`config.mk`:
```
export PLATFORM = asap7
export DESIGN_NAME = uart_tx_arbiter
export DESIGN_NICKNAME = d
export VERILOG_FILES = /design/src/rtl/uart_tx_arbiter.sv
export SDC_FILE = /design/constraint.sdc
export NUM_CORES = 1
export LEC_CHECK = 0
export BUFFER_PORTS_ARGS = -buffer_cell BUFx3_ASAP7_75t_R
export CORE_UTILIZATION = 25
export CORNER = BC
export CTS_CLUSTER_DIAMETER = 10
export DETAILED_ROUTE_END_ITERATION = 8
export PLACE_DENSITY = 0.45
export SLEW_MARGIN = 20
export SYNTH_ARGS = -nofsm -noshare
export SYNTH_HDL_FRONTEND = slang
export SYNTH_SLANG_ARGS = --single-unit
```
`constraint.sdc`:
```
# times in ps, capacitances in fF
create_clock -name clk -period 260 [get_ports clk]
set_input_delay 26 -clock clk [delete_from_list [all_inputs] [get_ports clk]]
set_output_delay 26 -clock clk [all_outputs]
set_load 1 [all_outputs]
```
`src/rtl/uart_tx_arbiter.sv`:
```
// rtl/uart_tx_arbiter.sv - round-robin arbiter feeding 1-4 byte words, MSB first, to a UART transmitter
module uart_tx_arbiter #(
  parameter int TIMEOUT = 50000
) (
  input  logic        clk,
  input  logic        rst_n,
  input  logic        req0,
  input  logic        req1,
  input  logic [31:0] data0,
  input  logic [31:0] data1,
  input  logic [1:0]  len0,
  input  logic [1:0]  len1,
  output logic        ack0,
  output logic        ack1,
  output logic [7:0]  tx_byte,
  output logic        tx_start,
  input  logic        tx_done,
  output logic        busy,
  output logic        grant,
  output logic        err_timeout
);

  typedef enum logic [1:0] {S_IDLE, S_START, S_WAIT, S_ACK} state_t;

  localparam logic [19:0] TMO_LAST = 20'(TIMEOUT - 1);

  state_t      r_state;
  state_t      w_next;
  logic [31:0] r_shift;
  logic [1:0]  r_len;
  logic [1:0]  r_cnt;
  logic [19:0] r_tmo;
  logic        r_grant;
  logic        r_last;
  logic        r_err;
  logic [7:0]  r_byte;
  logic        w_any;
  logic        w_win;
  logic        w_last_byte;
  logic        w_tmo_hit;

  assign w_any       = req0 | req1;
  // On a tie the requester not served last wins; a lone request always wins.
  assign w_win       = (req0 & req1) ? ~r_last : req1;
  assign w_last_byte = (r_cnt == r_len);
  assign w_tmo_hit   = (r_tmo == TMO_LAST);

  always_ff @(posedge clk or negedge rst_n) begin
    if (!rst_n) begin
      r_state <= S_IDLE;
    end else begin
      r_state <= w_next;
    end
  end

  always_comb begin
    w_next = r_state;
    case (r_state)
      S_IDLE: begin
        if (w_any) w_next = S_START;
      end
      S_START: w_next = S_WAIT;
      S_WAIT: begin
        // tx_done takes priority over the timeout terminal count
        if (tx_done) w_next = w_last_byte ? S_ACK : S_START;
        else if (w_tmo_hit) w_next = S_ACK;
      end
      S_ACK:   w_next = S_IDLE;
      default: w_next = S_IDLE;
    endcase
  end

  always_ff @(posedge clk or negedge rst_n) begin
    if (!rst_n) begin
      r_shift <= '0;
      r_len   <= '0;
      r_cnt   <= '0;
      r_tmo   <= '0;
      r_grant <= 1'b0;
      r_last  <= 1'b1;
      r_err   <= 1'b0;
      r_byte  <= 8'h00;
    end else begin
      case (r_state)
        S_IDLE: begin
          if (w_any) begin
            r_grant <= w_win;
            r_shift <= w_win ? data1 : data0;
            r_len   <= w_win ? len1 : len0;
            r_cnt   <= '0;
            r_tmo   <= '0;
            r_err   <= 1'b0;
          end
        end
        S_START: r_byte <= r_shift[31:24];
        S_WAIT: begin
          if (tx_done) begin
            if (!w_last_byte) begin
              r_shift <= {r_shift[23:0], 8'h00};
              r_cnt   <= r_cnt + 2'd1;
              r_tmo   <= '0;
            end
          end else begin
            r_tmo <= r_tmo + 20'd1;
            if (w_tmo_hit) r_err <= 1'b1;
          end
        end
        S_ACK:   r_last <= r_grant;
        default: ;
      endcase
    end
  end

  assign tx_start    = (r_state == S_START);
  assign tx_byte     = tx_start ? r_shift[31:24] : r_byte;
  assign busy        = (r_state != S_IDLE);
  assign ack0        = (r_state == S_ACK) & ~r_grant;
  assign ack1        = (r_state == S_ACK) & r_grant;
  assign grant       = r_grant;
  assign err_timeout = r_err;

endmodule

```
Yosys cells after proc, flatten, opt, wreduce, memory -nomap -nowiden
Cells that the tools add are included.
Cells by class
  reductions and logical operators: 8
  eq/ne operators: 12
  mux-type cells: 25
  add/sub/neg operators: 2
  bitwise logic cells: 6
Operators by type and width (number)
  two-way mux 32 bit: 4
  one-hot mux 32 bit (2 select lines): 1
  two-way mux 20 bit: 3
  one-hot mux 20 bit (2 select lines): 1
  adder 20 x 1 -> 20 bit (second input constant): 1
  equality test 20 x 16 -> 1 bit (second input constant): 1
  two-way mux 2 bit: 8
  != test 2 bit (second input constant): 5
  two-way mux 8 bit: 1
  one-hot mux 2 bit (4 select lines): 1
  AND reduction 4 bit: 2
  != test 3 bit (second input constant): 2
  equality test 2 bit (second input constant): 2
  two-way mux 1 bit: 4
  one-hot mux 2 bit (2 select lines): 1
  AND reduction 2 bit: 2
  nonzero test 2 bit: 2
  AND 1 bit: 3
  AND reduction 3 bit: 1
  adder 2 x 1 -> 2 bit (second input constant): 1
  equality test 2 x 1 -> 1 bit (second input constant): 1
  equality test 2 bit: 1
  zero test 2 bit: 1
  inverter 1 bit: 2
  other kinds (2): 2
Word-level totals
  logic and storage cells: 62
  bits of input ports: 73
  output and inout port bits: 14
  register bits after elaboration: 69

Depth between registers and ports, before layout
Gate-level depths: netlist of the first run.
  word-level depth: 5
  depth in mapped cells: 8
  mapped depth without buffers: 5

Worst setup path before layout of the first run
No wires, ideal clock.
  path kind: register -> register
  from: register r_tmo[0]
  to: register r_tmo[17]
  slack: 50.7 ps
  path buffers: 1
  cell stages (with the launch flop): 7
  library setup time: 5.3 ps
  arrival time: 204.0 ps
  required time: 254.7 ps
  period minus slack after synthesis: 209.3 ps
  path through: DFFASRHQNx1 -> BUFx6f -> OR4x1 -> OR3x2 -> OR5x1 -> OA211x2 -> AO21x2
Between the ends
  cells in the longest elaborated chain, start to end: 3
RTL lines
  from (decl): line 32  | logic [19:0] r_tmo;
  from (signal assigned): line 104  | r_tmo <= r_tmo + 20'd1;
  adder 20 x 1 -> 20 bit: line 104
  two-way mux 20 bit: line 97  | if (tx_done) begin
  one-hot mux 20 bit (2 select lines): line 84  | case (r_state)
Every way passes these cells.
A chain may end at the register's enable or synchronous reset.

Final worst setup path of the first run
  from: register r_state[1]
  to: output ack0
Between the ends
  cells in the longest elaborated chain, start to end: 2
RTL lines
  from (decl): line 27  | state_t r_state;
  from (signal assigned): line 52  | r_state <= w_next;
  equality test 2 bit: line 117  | assign ack0 = (r_state == S_ACK) & ~r_grant;
  AND 1 bit: line 117
  to (decl): line 13  | output logic ack0,
Every way passes these cells.

==> qor.yml, run 1 <==
status: "finished clean"
start_util_pct: 25.5
ys.flop_type: "DFFASRHQNx1"
grt_max_degree: 34
cts_tree: "built"
io_buffers: 86
power.density_nw_per_um2: 27300
holdCritPathClass: "in -> reg"
worstSetupPathType: "reg -> out"
grtUsageTotal_pct: 6.18
drive_gt1_share_pct: 38.9
fp.coreArea_um2: 232
cp_num_buf_inv: 3
async_reset_ff_share_pct: 100
hold_depth: 4
critPathMaxFanout: 24
drv_cap: 0
slew_headroom_pct: 72.0
syn_avg_cell_area_um2: 0.137
synth_compound_area_share_pct: 30.9
ys_ff_latch: 69
fmax_mhz: 4060
critical_path_arrival_ps: 220
ctsResizeCount: 0
cp-end-kind: "output port"
crit_path_frequent_cell: "BUFx3"
grt_first_pass_wirelength_um: 2340
n_antenna_cell: 0
syn_to_final_growth_pct: 24.7
cts-root-buf: "BUFx4"
dpl_worst_slack_ps: 34.3
routed_wl_um: 1510
yosys_warnings: 1
ys_types: 30
synth_comb_area_leader: "compound AO/OA/AOI/OAI gates"
clock_sinks: 69
crit_cells: 4
slew_viol_final: 0
ios: 87
clk_pin_slew_ps: 17
cts_setup_buffers: 0
drtPass1Iterations: 4
syn_area_um2: 59.1
tightest_slew_ps: 89.8
wl_per_cell_um: 2.17
period_share_pct: 94.8
cts_buffers: 9
tns_ps: 0
die_h_um: 17.4
irDropWorstVdd_mv: 5.79
insertion_delay_ps: 47
rsz0062_at_grt: "no"
worst_path_max_delay_cell: "DFFASRHQNx1"
cp-start-kind: "register"
clock_path_buffers: 2
vias_per_cell: 6.82
worstPathCellList: "INVx1 -> BUFx3 -> AND3x1 -> BUFx3"
hpwl_um: 1090
gp_congestion: 0.554
drt_iter0_markers: 206
nets: 653
hold_viol_final: 0
ys_seq_area_share_pct: 44.3
slowest_delay_ps: 62
setup_viol: 0
grt_pass1_vias: 4483
rows: 56
synthCells: 431
die_x_um: 17.4
skew_ps: 2.81
htree_levels: 3
yosys.area_share.adder_pct: 0
crit_family: "buffers and inverters"
vias: 4744
fin_ws_ps: 13.6
yosys.area_share.simple_pct: 14.8
required_ps: 234
dpl_cell_area_um2: 71.6
fin_area_um2: 73.7
reg2reg_depth: 5
synth-xor-area-share_pct: 0.543
die-area_um2: 302
p_leak_nw: 35.5
layout_min_cycle_time_ps: 246
ant_nets: 0
drc: 0
overflow: 0
==> cell usage after synthesis (7+ instances only) <==
master / n / area (µm²)
AND2x2: 17 / 1.49
AND3x1: 13 / 1.14
AO21x1: 47 / 4.11
AO221x1: 24 / 3.50
BUFx2: 32 / 2.33
DFFASRHQNx1: 69 / 26.2
INVx1: 66 / 2.89
NAND2x1: 20 / 1.75
NOR2x1: 12 / 1.05
OA211x2: 65 / 7.58
OA21x2: 13 / 1.33
OR3x1: 7 / 0.612
OR4x1: 8 / 0.816
==> state kept, by name (all words and copies together) (netlist names) <==
register	flops
r_shift	32
r_tmo	20
r_byte	8
r_cnt	2
r_len	2
r_state	2
err_timeout	1
grant	1
r_last	1
==> routing by layer <==
layer | share of wire [%] | up-vias | wire length, µm | global-route usage, %
M1 | - | 1764 | - | -
M2 | 42 | 2646 | 635 | 15.1
M3 | 45 | 272 | 674 | 11.2
M4 | 8.9 | 62 | 134 | 2.05
M5 | 4.5 | 0 | 68 | 2.20
M6 | 0 | 0 | 0 | 0
M7 | 0 | - | 0 | 0
==> report_power, final <==
group | internal, mW | switching, mW | total, mW
Clock | 0.169 | 0.144 | 0.313
Sequential | 0.556 | 0.0677 | 0.624
Combinational | 0.529 | 0.545 | 1.07
==> worst paths after layout <==
| kind | end | slack (ps) | start |
|---|---|---|---|
| min in group asynchronous | r_last$_DFFE_PN1P_ | 7 | rst_n |
| hold / removal | r_len[1]$_DFFE_PN0P_ | 3 | len1[1] |
| hold reg to reg | r_len[1]$_DFFE_PN0P_ | 41 | r_len[1]$_DFFE_PN0P_ |
| setup reg to reg | r_tmo[14]$_DFFE_PN0P_ | 29 | r_tmo[1]$_DFFE_PN0P_ |
| setup / recovery | ack0 | 14 | r_state[1]$_DFFE_PN0P_ |
| max in group asynchronous | r_tmo[0]$_DFFE_PN0P_ | 197 | rst_n |
==> cells by family (layout without fill, tap and decap cells) <==
| logic type | after synthesis | in the layout |
|---|---|---|
| DFF | 69 | 69 |
| xor gates and xnor gates | 2 | 2 |
| other | 1 | 69 |
| buffers and inverters | 101 | 186 |
| and+or+nand+nor | 94 | 94 |
| AOI/OAI and AO/OA | 164 | 164 |
==> area by class of cell <==
type                            count  area (µm²)
Clock inverter                      2       0.160
Inverter                           66        2.89
Tap cell                          112        3.27
Multi-Input combinational cell    260        27.3
Tie cell                           69        3.02
Timing Repair Buffer              105        9.24
Sequential cell                    69        26.2
Fill cell                        1187         158
Clock buffer                       13        1.69
==> worst register-to-register path: stages, from the launching register on <==
cell and delay (ps):
DFFASRHQNx1 58, OR4x1 37, OR3x2 35, OR3x1 45, OA211x2 36, AO21x1 16
==> per-stage QoR <==
stage          instances  power, mW  hold WS (ps)  util, %
2_1_floorplan        499       1.49         0.208        -
3_3_place_gp         677       1.71          30.5     30.9
3_5_place_dp         677       1.71          31.2     30.9
4_1_cts              696       2.03         0.968     31.8
5_1_grt              696       2.10         0.638     31.8
6_report             696       2.01          3.28     31.8
==> repair_timing <==
item                                   4_1_cts  5_1_grt
endpoints found under the hold margin       21        0
hold buffers                                 4        0
setup endpoints to repair                    0        0
==> placed cells by master, fill, tap and decap left out, drive strengths merged, types with 4 or more instances in the layout <==
cell and count:
BUF 118, DFFASRHQN 69, TIEHI 69, INV 68, OA211 65, AO21 49, AO221 24, NAND2 20
AND2 17, OA21 13, AND3 13, NOR2 12, OR3 10, OR4 9, OAI21 6, AOI21 5
AND4 4, OR2 4
(Power assumes the default switching activity.)
==> inputs of run 2 (changes only) <==
--- a/config.mk
+++ b/config.mk
@@ -11,6 +11,7 @@
 export CTS_CLUSTER_DIAMETER = 10
 export DETAILED_ROUTE_END_ITERATION = 8
 export PLACE_DENSITY = 0.45
+export REMOVE_ABC_BUFFERS = 1
 export SLEW_MARGIN = 20
 export SYNTH_ARGS = -nofsm -noshare
 export SYNTH_HDL_FRONTEND = slang
==> run 2 against run 1 <==
  * Sequential share of layout area hardly changed
  * Worst hold slack worse by 2.6 ps
  * Largest power group unchanged
  * Die area stayed put
  * Global-route usage is 0.32 points lower
  * Power is 0.16% lower
  * Count of clock-buffer cells in the layout is 2 lower
  * Fmax is 2.6% higher
  * Flip-flop and latch count stayed put
  * Via count is 1.5% lower
==> qor.yml, run 2 (synthesis gave the netlist of run 1 again) <==
critPathMaxFanout: 17  # -29%
vias: 4673  # -1.5%
clock_path_buffers: 2  # unchanged
drtPass1Iterations: 4  # unchanged
p_int_mw: 1.24  # -0.82%
irDropWorstVdd_mv: 6.62  # +14%
n_antenna_cell: 0  # unchanged
die-area_um2: 302  # unchanged
p_comb_share_pct: 53.2  # -0.2 points
grt_max_degree: 59  # +74%
clock_power_share_pct: 15.5  # about the same
hpwl_um: 1060  # -2.4%
placedCellCount: 678  # +0.15%
grtUsageTotal_pct: 5.86  # -0.32 points
fin_area_um2: 73.8  # about the same
required_ps: 234  # about the same
power.switching_uw: 764  # +0.95%
skew_ps: 3.35  # +0.541 ps
drive_gt1_share_pct: 39.0  # +0.10 points
cp-end-kind: "output port"
syn_to_final_growth_pct: 24.9  # about the same
setup_viol: 0  # unchanged
top_regs: "r_shift x32, r_tmo x20, r_byte x8"
sw_frac_of_total_pct: 38.0  # +0.42 points
dpl_cell_area_um2: 71.7  # +0.20%
holdCritPathClass: "in -> async"
cts-root-buf: "BUFx4"
nets: 653  # unchanged
cp_num_buf_inv: 3  # unchanged
insertion_delay_ps: 48  # about the same
wl_per_cell_um: 2.05  # -5.9%
r2r-start: "r_tmo[1]$_DFFE_PN0P_"
ios: 87  # unchanged
cp-start-kind: "register"
slew_viol_final: 0  # unchanged
start_util_pct: 25.5  # unchanged
drc: 0  # unchanged
crit_start: "r_state[0]$_DFFE_PN0P_"
largest_reg_flops: 32  # unchanged
status: "finished clean"
die_x_um: 17.4  # unchanged
drv_cap: 0  # unchanged
worstSetupPathType: "reg -> out"
drt_iter0_markers: 131  # -36%
htree_levels: 3  # unchanged
hold_viol_final: 0  # unchanged
pwr-share-seq_pct: 31.4  # +0.4 points
gp_congestion: 0.524  # -5.4%
layout_min_cycle_time_ps: 240  # -6.30 ps
fin_hold_ws_ps: 0.709  # -2.57 ps
die_h_um: 17.4  # unchanged
rsz0062_at_grt: "no"
overflow: 0  # unchanged
most-common-layout-cells: "BUFx3, DFFASRHQNx1, TIEHIx1, INVx1, OA211x2"
tightest_slew_ps: 155  # +65.4 ps
slew_headroom_pct: 51.5  # -20 points
tns_ps: 0  # unchanged
final_cells: 697  # +0.14%
period_share_pct: 92.3  # -2.4 points
rows: 56  # unchanged
power.density_nw_per_um2: 27200  # -0.26%
routed_wl_um: 1430  # -5.8%
io_buffers: 86  # unchanged
vias_per_cell: 6.70  # -1.6%
worst_path_max_delay_cell: "DFFASRHQNx1"
clk_pin_slew_ps: 19  # +2 ps
slowest_delay_ps: 60  # -2 ps
ant_nets: 0  # unchanged
p_leak_nw: 35.6  # +0.22%
grt_first_pass_wirelength_um: 2250  # -3.8%
layout_commonest_cell: "BUFx3"
fp.coreArea_um2: 232  # unchanged
clock_sinks: 69  # unchanged
largest_register: "r_shift"
cts_setup_buffers: 0  # unchanged
worstPathCellList: "INVx1 -> NAND2x1 -> BUFx3 -> NAND2x1 -> OA21x2 -> BUFx3"
critical_path_arrival_ps: 214  # -6 ps
grt_pass1_vias: 4439  # -0.98%
fmax_mhz: 4160  # +2.6%
cts_tree: "built"
crit_family: "flip-flops"
cts_buffers: 9  # unchanged
==> run 2: cell types whose count changed in the layout (fill, tap and decap cells not counted), sizes merged <==
cell,before,now
INV,68,71
BUF,118,116
==> run 2: final timing paths <==
check | slack, ps | end | cells past startpoint
worst max-delay path | 20 | tx_byte[3] | 6
worst min-delay path | 0.7 | r_byte[3]$_DFF_PN0_ | 2
worst max register to register | 29 | r_tmo[12]$_DFFE_PN0P_ | 5
worst min register to register | 41 | r_len[1]$_DFFE_PN0P_ | 1
max in group asynchronous | 172 | r_cnt[0]$_DFFE_PN0P_ | 3
min in group clk | 4 | r_len[1]$_DFFE_PN0P_ | 4
==> run 2: cell type report <==
type / instances / area (µm²)
fill: 1149 / 158
multi-input combinational: 260 / 27.3
sequential: 69 / 26.2
timing repair buffer: 105 / 9.32
tap: 112 / 3.27
tie: 69 / 3.02
inverter: 66 / 2.89
clock buffer: 11 / 1.39
clock inverter: 5 / 0.467
==> run 2: layer usage <==
metal / up-vias / wire (µm) / GRT usage, %
M1: 1765 / - / -
M2: 2599 / 599 / 14.0
M3: 246 / 659 / 10.9
M4: 63 / 108 / 1.73
M5: 0 / 59 / 2.16
M6: 0 / 0 / 0
M7: - / 0 / 0
==> run 2: repair_timing <==
item / 4_1_cts / 5_1_grt
hold endpoints to repair: 5 / 1
hold buffers: 2 / 1
gates resized for setup: 0 / 0
==> run 2: power by group through the flow <==
stage | registers, mW | logic [mW] | clock network (mW)
after floorplan | 0.664 | 0.752 | 0
after global placement | 0.640 | 1.07 | 0
after detailed placement | 0.642 | 1.08 | 0
after CTS | 0.631 | 1.08 | 0.317
after global routing | 0.638 | 1.13 | 0.329
final | 0.630 | 1.07 | 0.310
==> run 2: through the flow <==
step / power (mW) / setup slack, ps / utilization [%]
3_3_place_gp: 1.71 / 38.0 / 30.9
5_1_grt: 2.10 / 10.2 / 31.8
2_1_floorplan: 1.42 / -45.4 / -
6_report: 2.01 / 19.9 / 31.8
3_5_place_dp: 1.72 / 34.4 / 30.9
4_1_cts: 2.03 / 19.7 / 31.8
==> inputs of run 3 (changes only) <==
--- a/config.mk
+++ b/config.mk
@@ -11,7 +11,6 @@
 export CTS_CLUSTER_DIAMETER = 10
 export DETAILED_ROUTE_END_ITERATION = 8
 export PLACE_DENSITY = 0.45
-export REMOVE_ABC_BUFFERS = 1
 export SLEW_MARGIN = 20
 export SYNTH_ARGS = -nofsm -noshare
 export SYNTH_HDL_FRONTEND = slang
==> constraint.sdc (replaced) <==
# times in ps, capacitances in fF
create_clock -name clk -period 260 [get_ports clk]
set_input_delay 26 -clock clk [delete_from_list [all_inputs] [get_ports clk]]
set_output_delay 26 -clock clk [all_outputs]
set_load 5 [all_outputs]
==> run 3 against run 2 <==
  * Largest cell class unchanged
  * First-iteration DRC count increased by 30%
  * Clock power decreased by 4%
  * Register-to-register slack got worse by 7 ps
  * Die area unchanged
==> qor.yml, run 3 (synthesis gave the netlist of run 1 again) <==
hold_path_end: "r_len[1]$_DFFE_PN0P_"
m4_length_um: 114  # +5.6%
layout_min_cycle_time_ps: 237  # -3.08 ps
wl_per_cell_um: 2.22  # +8.4%
htree_levels: 3  # unchanged
cts_setup_buffers: 0  # unchanged
slew_viol_final: 0  # unchanged
hold_depth: 4
slew_headroom_pct: 70.1  # +19 points
die_h_um: 17.4  # unchanged
rows: 56  # unchanged
n_antenna_cell: 0  # unchanged
hpwl_um: 1120  # +5.0%
top_regs: "r_shift x32, r_tmo x20, r_byte x8"
status: "finished clean"
r2r_slack_ps: 23  # -7 ps
clock_path_buffers: 2  # unchanged
drv_cap: 0  # unchanged
holdCritPathClass: "in -> reg"
multi_input_area_um2: 27.4  # +0.21%
most-common-layout-cells: "BUFx3, DFFASRHQNx1, TIEHIx1, INVx1, OA211x2"
period_share_pct: 91.2  # -1.2 points
start_util_pct: 25.5  # unchanged
fp.coreArea_um2: 232  # unchanged
layout_commonest_cell: "BUFx3"
ios: 87  # unchanged
ant_nets: 0  # unchanged
largest_reg_flops: 32  # unchanged
hold_start: "len0[1]"
drc: 0  # unchanged
vias_per_cell: 6.89  # +2.8%
reg2reg_depth: 6  # +1
critical_path_arrival_ps: 272  # +57 ps
cts_buffers: 9  # unchanged
irDropWorstVdd_mv: 7.52  # +14%
syn_to_final_growth_pct: 24.6
die_x_um: 17.4  # unchanged
nets: 653  # unchanged
drive_gt1_share_pct: 39.1  # +0.17 points
power.switching_uw: 844  # +11%
rsz0062_at_grt: "no"
drt_iter0_markers: 170  # +30%
p_comb_share_pct: 55.4  # +2.2 points
p_int_mw: 1.22  # -1.6%
worstSetupPathType: "reg -> reg"
cts-root-buf: "BUFx4"
gp_congestion: 0.533  # +1.6%
final_cells: 697  # unchanged
cp-end-kind: "register"
cts_tree: "built"
io_buffers: 86  # unchanged
tightest_slew_ps: 95.5  # -59.6 ps
clock_power_share_pct: 14.4  # -1.1 points
drtPass1Iterations: 4  # unchanged
reg2reg_to: "r_shift[29]$_DFFE_PN0P_"
clk_pin_slew_ps: 18  # about the same
regArea_um2: 26.2  # unchanged
pwr-share-seq_pct: 30.2  # -1.2 points
hold_viol_final: 0  # unchanged
cp-start-kind: "register"
fmax_mhz: 4220  # +1.3%
nFillCells: 1118  # -2.7%
r2r-start: "r_state[1]$_DFFE_PN0P_"
sw_frac_of_total_pct: 40.8  # +2.8 points
insertion_delay_ps: 48  # about the same
wl_m3_um: 694  # +5.3%
p_leak_nw: 35.3  # -0.71%
die-area_um2: 302  # unchanged
critPathMaxFanout: 32  # +15
setup_viol: 0  # unchanged
grtUsageTotal_pct: 6.32  # +0.46 points
grt_max_degree: 33  # -44%
vias: 4805  # +2.8%
clock_sinks: 69  # unchanged
skew_ps: 3.25  # -0.105 ps
overflow: 0  # unchanged
tns_ps: 0  # unchanged
wl_m2_um: 667  # +11%
placedCellCount: 675  # -0.44%
grt_first_pass_wirelength_um: 2390  # +6.2%
required_ps: 295  # +61 ps
largest_register: "r_shift"
routed_wl_um: 1550  # +8.4%
power.density_nw_per_um2: 28100  # +3.2%
grt_pass1_vias: 4430  # -0.20%
[run 3: power groups by stage]
stage | logic, mW | clock network [mW] | registers (mW)
after CTS | 1.15 | 0.303 | 0.624
after detailed placement | 1.15 | 0 | 0.635
after floorplan | 0.946 | 0 | 0.623
after global placement | 1.14 | 0 | 0.634
after global routing | 1.21 | 0.315 | 0.633
final | 1.15 | 0.298 | 0.624
[run 3: how the worst max path moves through the flow]
stage	from	endpoint	depth (start not counted)
final	r_state[1]$_DFFE_PN0P_	r_shift[29]$_DFFE_PN0P_	6
after global routing	r_state[1]$_DFFE_PN0P_	ack0	4
after CTS	r_state[1]$_DFFE_PN0P_	tx_start	3
after detailed placement	r_tmo[1]$_DFFE_PN0P_	r_tmo[12]$_DFFE_PN0P_	5
after global placement	r_tmo[1]$_DFFE_PN0P_	r_tmo[14]$_DFFE_PN0P_	5
after floorplan	r_tmo[0]$_DFFE_PN0P_	r_tmo[17]$_DFFE_PN0P_	6
[run 3: critical path, cell delays in order, from the launching register on]
cell and delay, ps:
DFFASRHQNx1 64, INVx1 14, BUFx3 30, NAND2x1 26
BUFx3 34, OA211x2 29, AO21x1 12
[run 3: repair_timing]
action / CTS / global route
hold buffers: 5 / 1
gates resized for setup: 0 / 1
setup endpoints to repair: 0 / 9
endpoints found under the hold margin: 27 / 1
[run 3: cell type report]
type | instances | share of cell area (%)
multi-input combinational | 260 | 37.1
sequential | 69 | 35.5
timing repair buffer | 105 | 12.5
tap | 112 | 4.43
tie | 69 | 4.10
inverter | 66 | 3.92
clock buffer | 12 | 1.90
clock inverter | 4 | 0.495
[run 3: per-layer routing]
layer | vias to the layer above | track usage, % | part of all wire [%]
M1 | 1765 | - | -
M2 | 2698 | 15.6 | 43
M3 | 279 | 11.4 | 45
M4 | 63 | 1.66 | 7.4
M5 | 0 | 2.43 | 4.5
M6 | 0 | 0 | 0
M7 | - | 0 | 0
[run 3: through the flow]
stage / total power, mW / utilization (%) / hold WS [ps] / setup slack [ps] / cell area, µm²
6_report: 2.07 / 31.8 / 3.92 / 23.0 / 73.7
5_1_grt: 2.15 / 31.8 / 2.33 / 12.0 / 73.7
4_1_cts: 2.08 / 31.7 / 0.0910 / 2.22 / 73.5
3_5_place_dp: 1.78 / 30.8 / 35.1 / 34.4 / 71.4
3_3_place_gp: 1.78 / 30.8 / 36.9 / 38.4 / 71.4
2_1_floorplan: 1.57 / - / 0.208 / 50.7 / 62.1
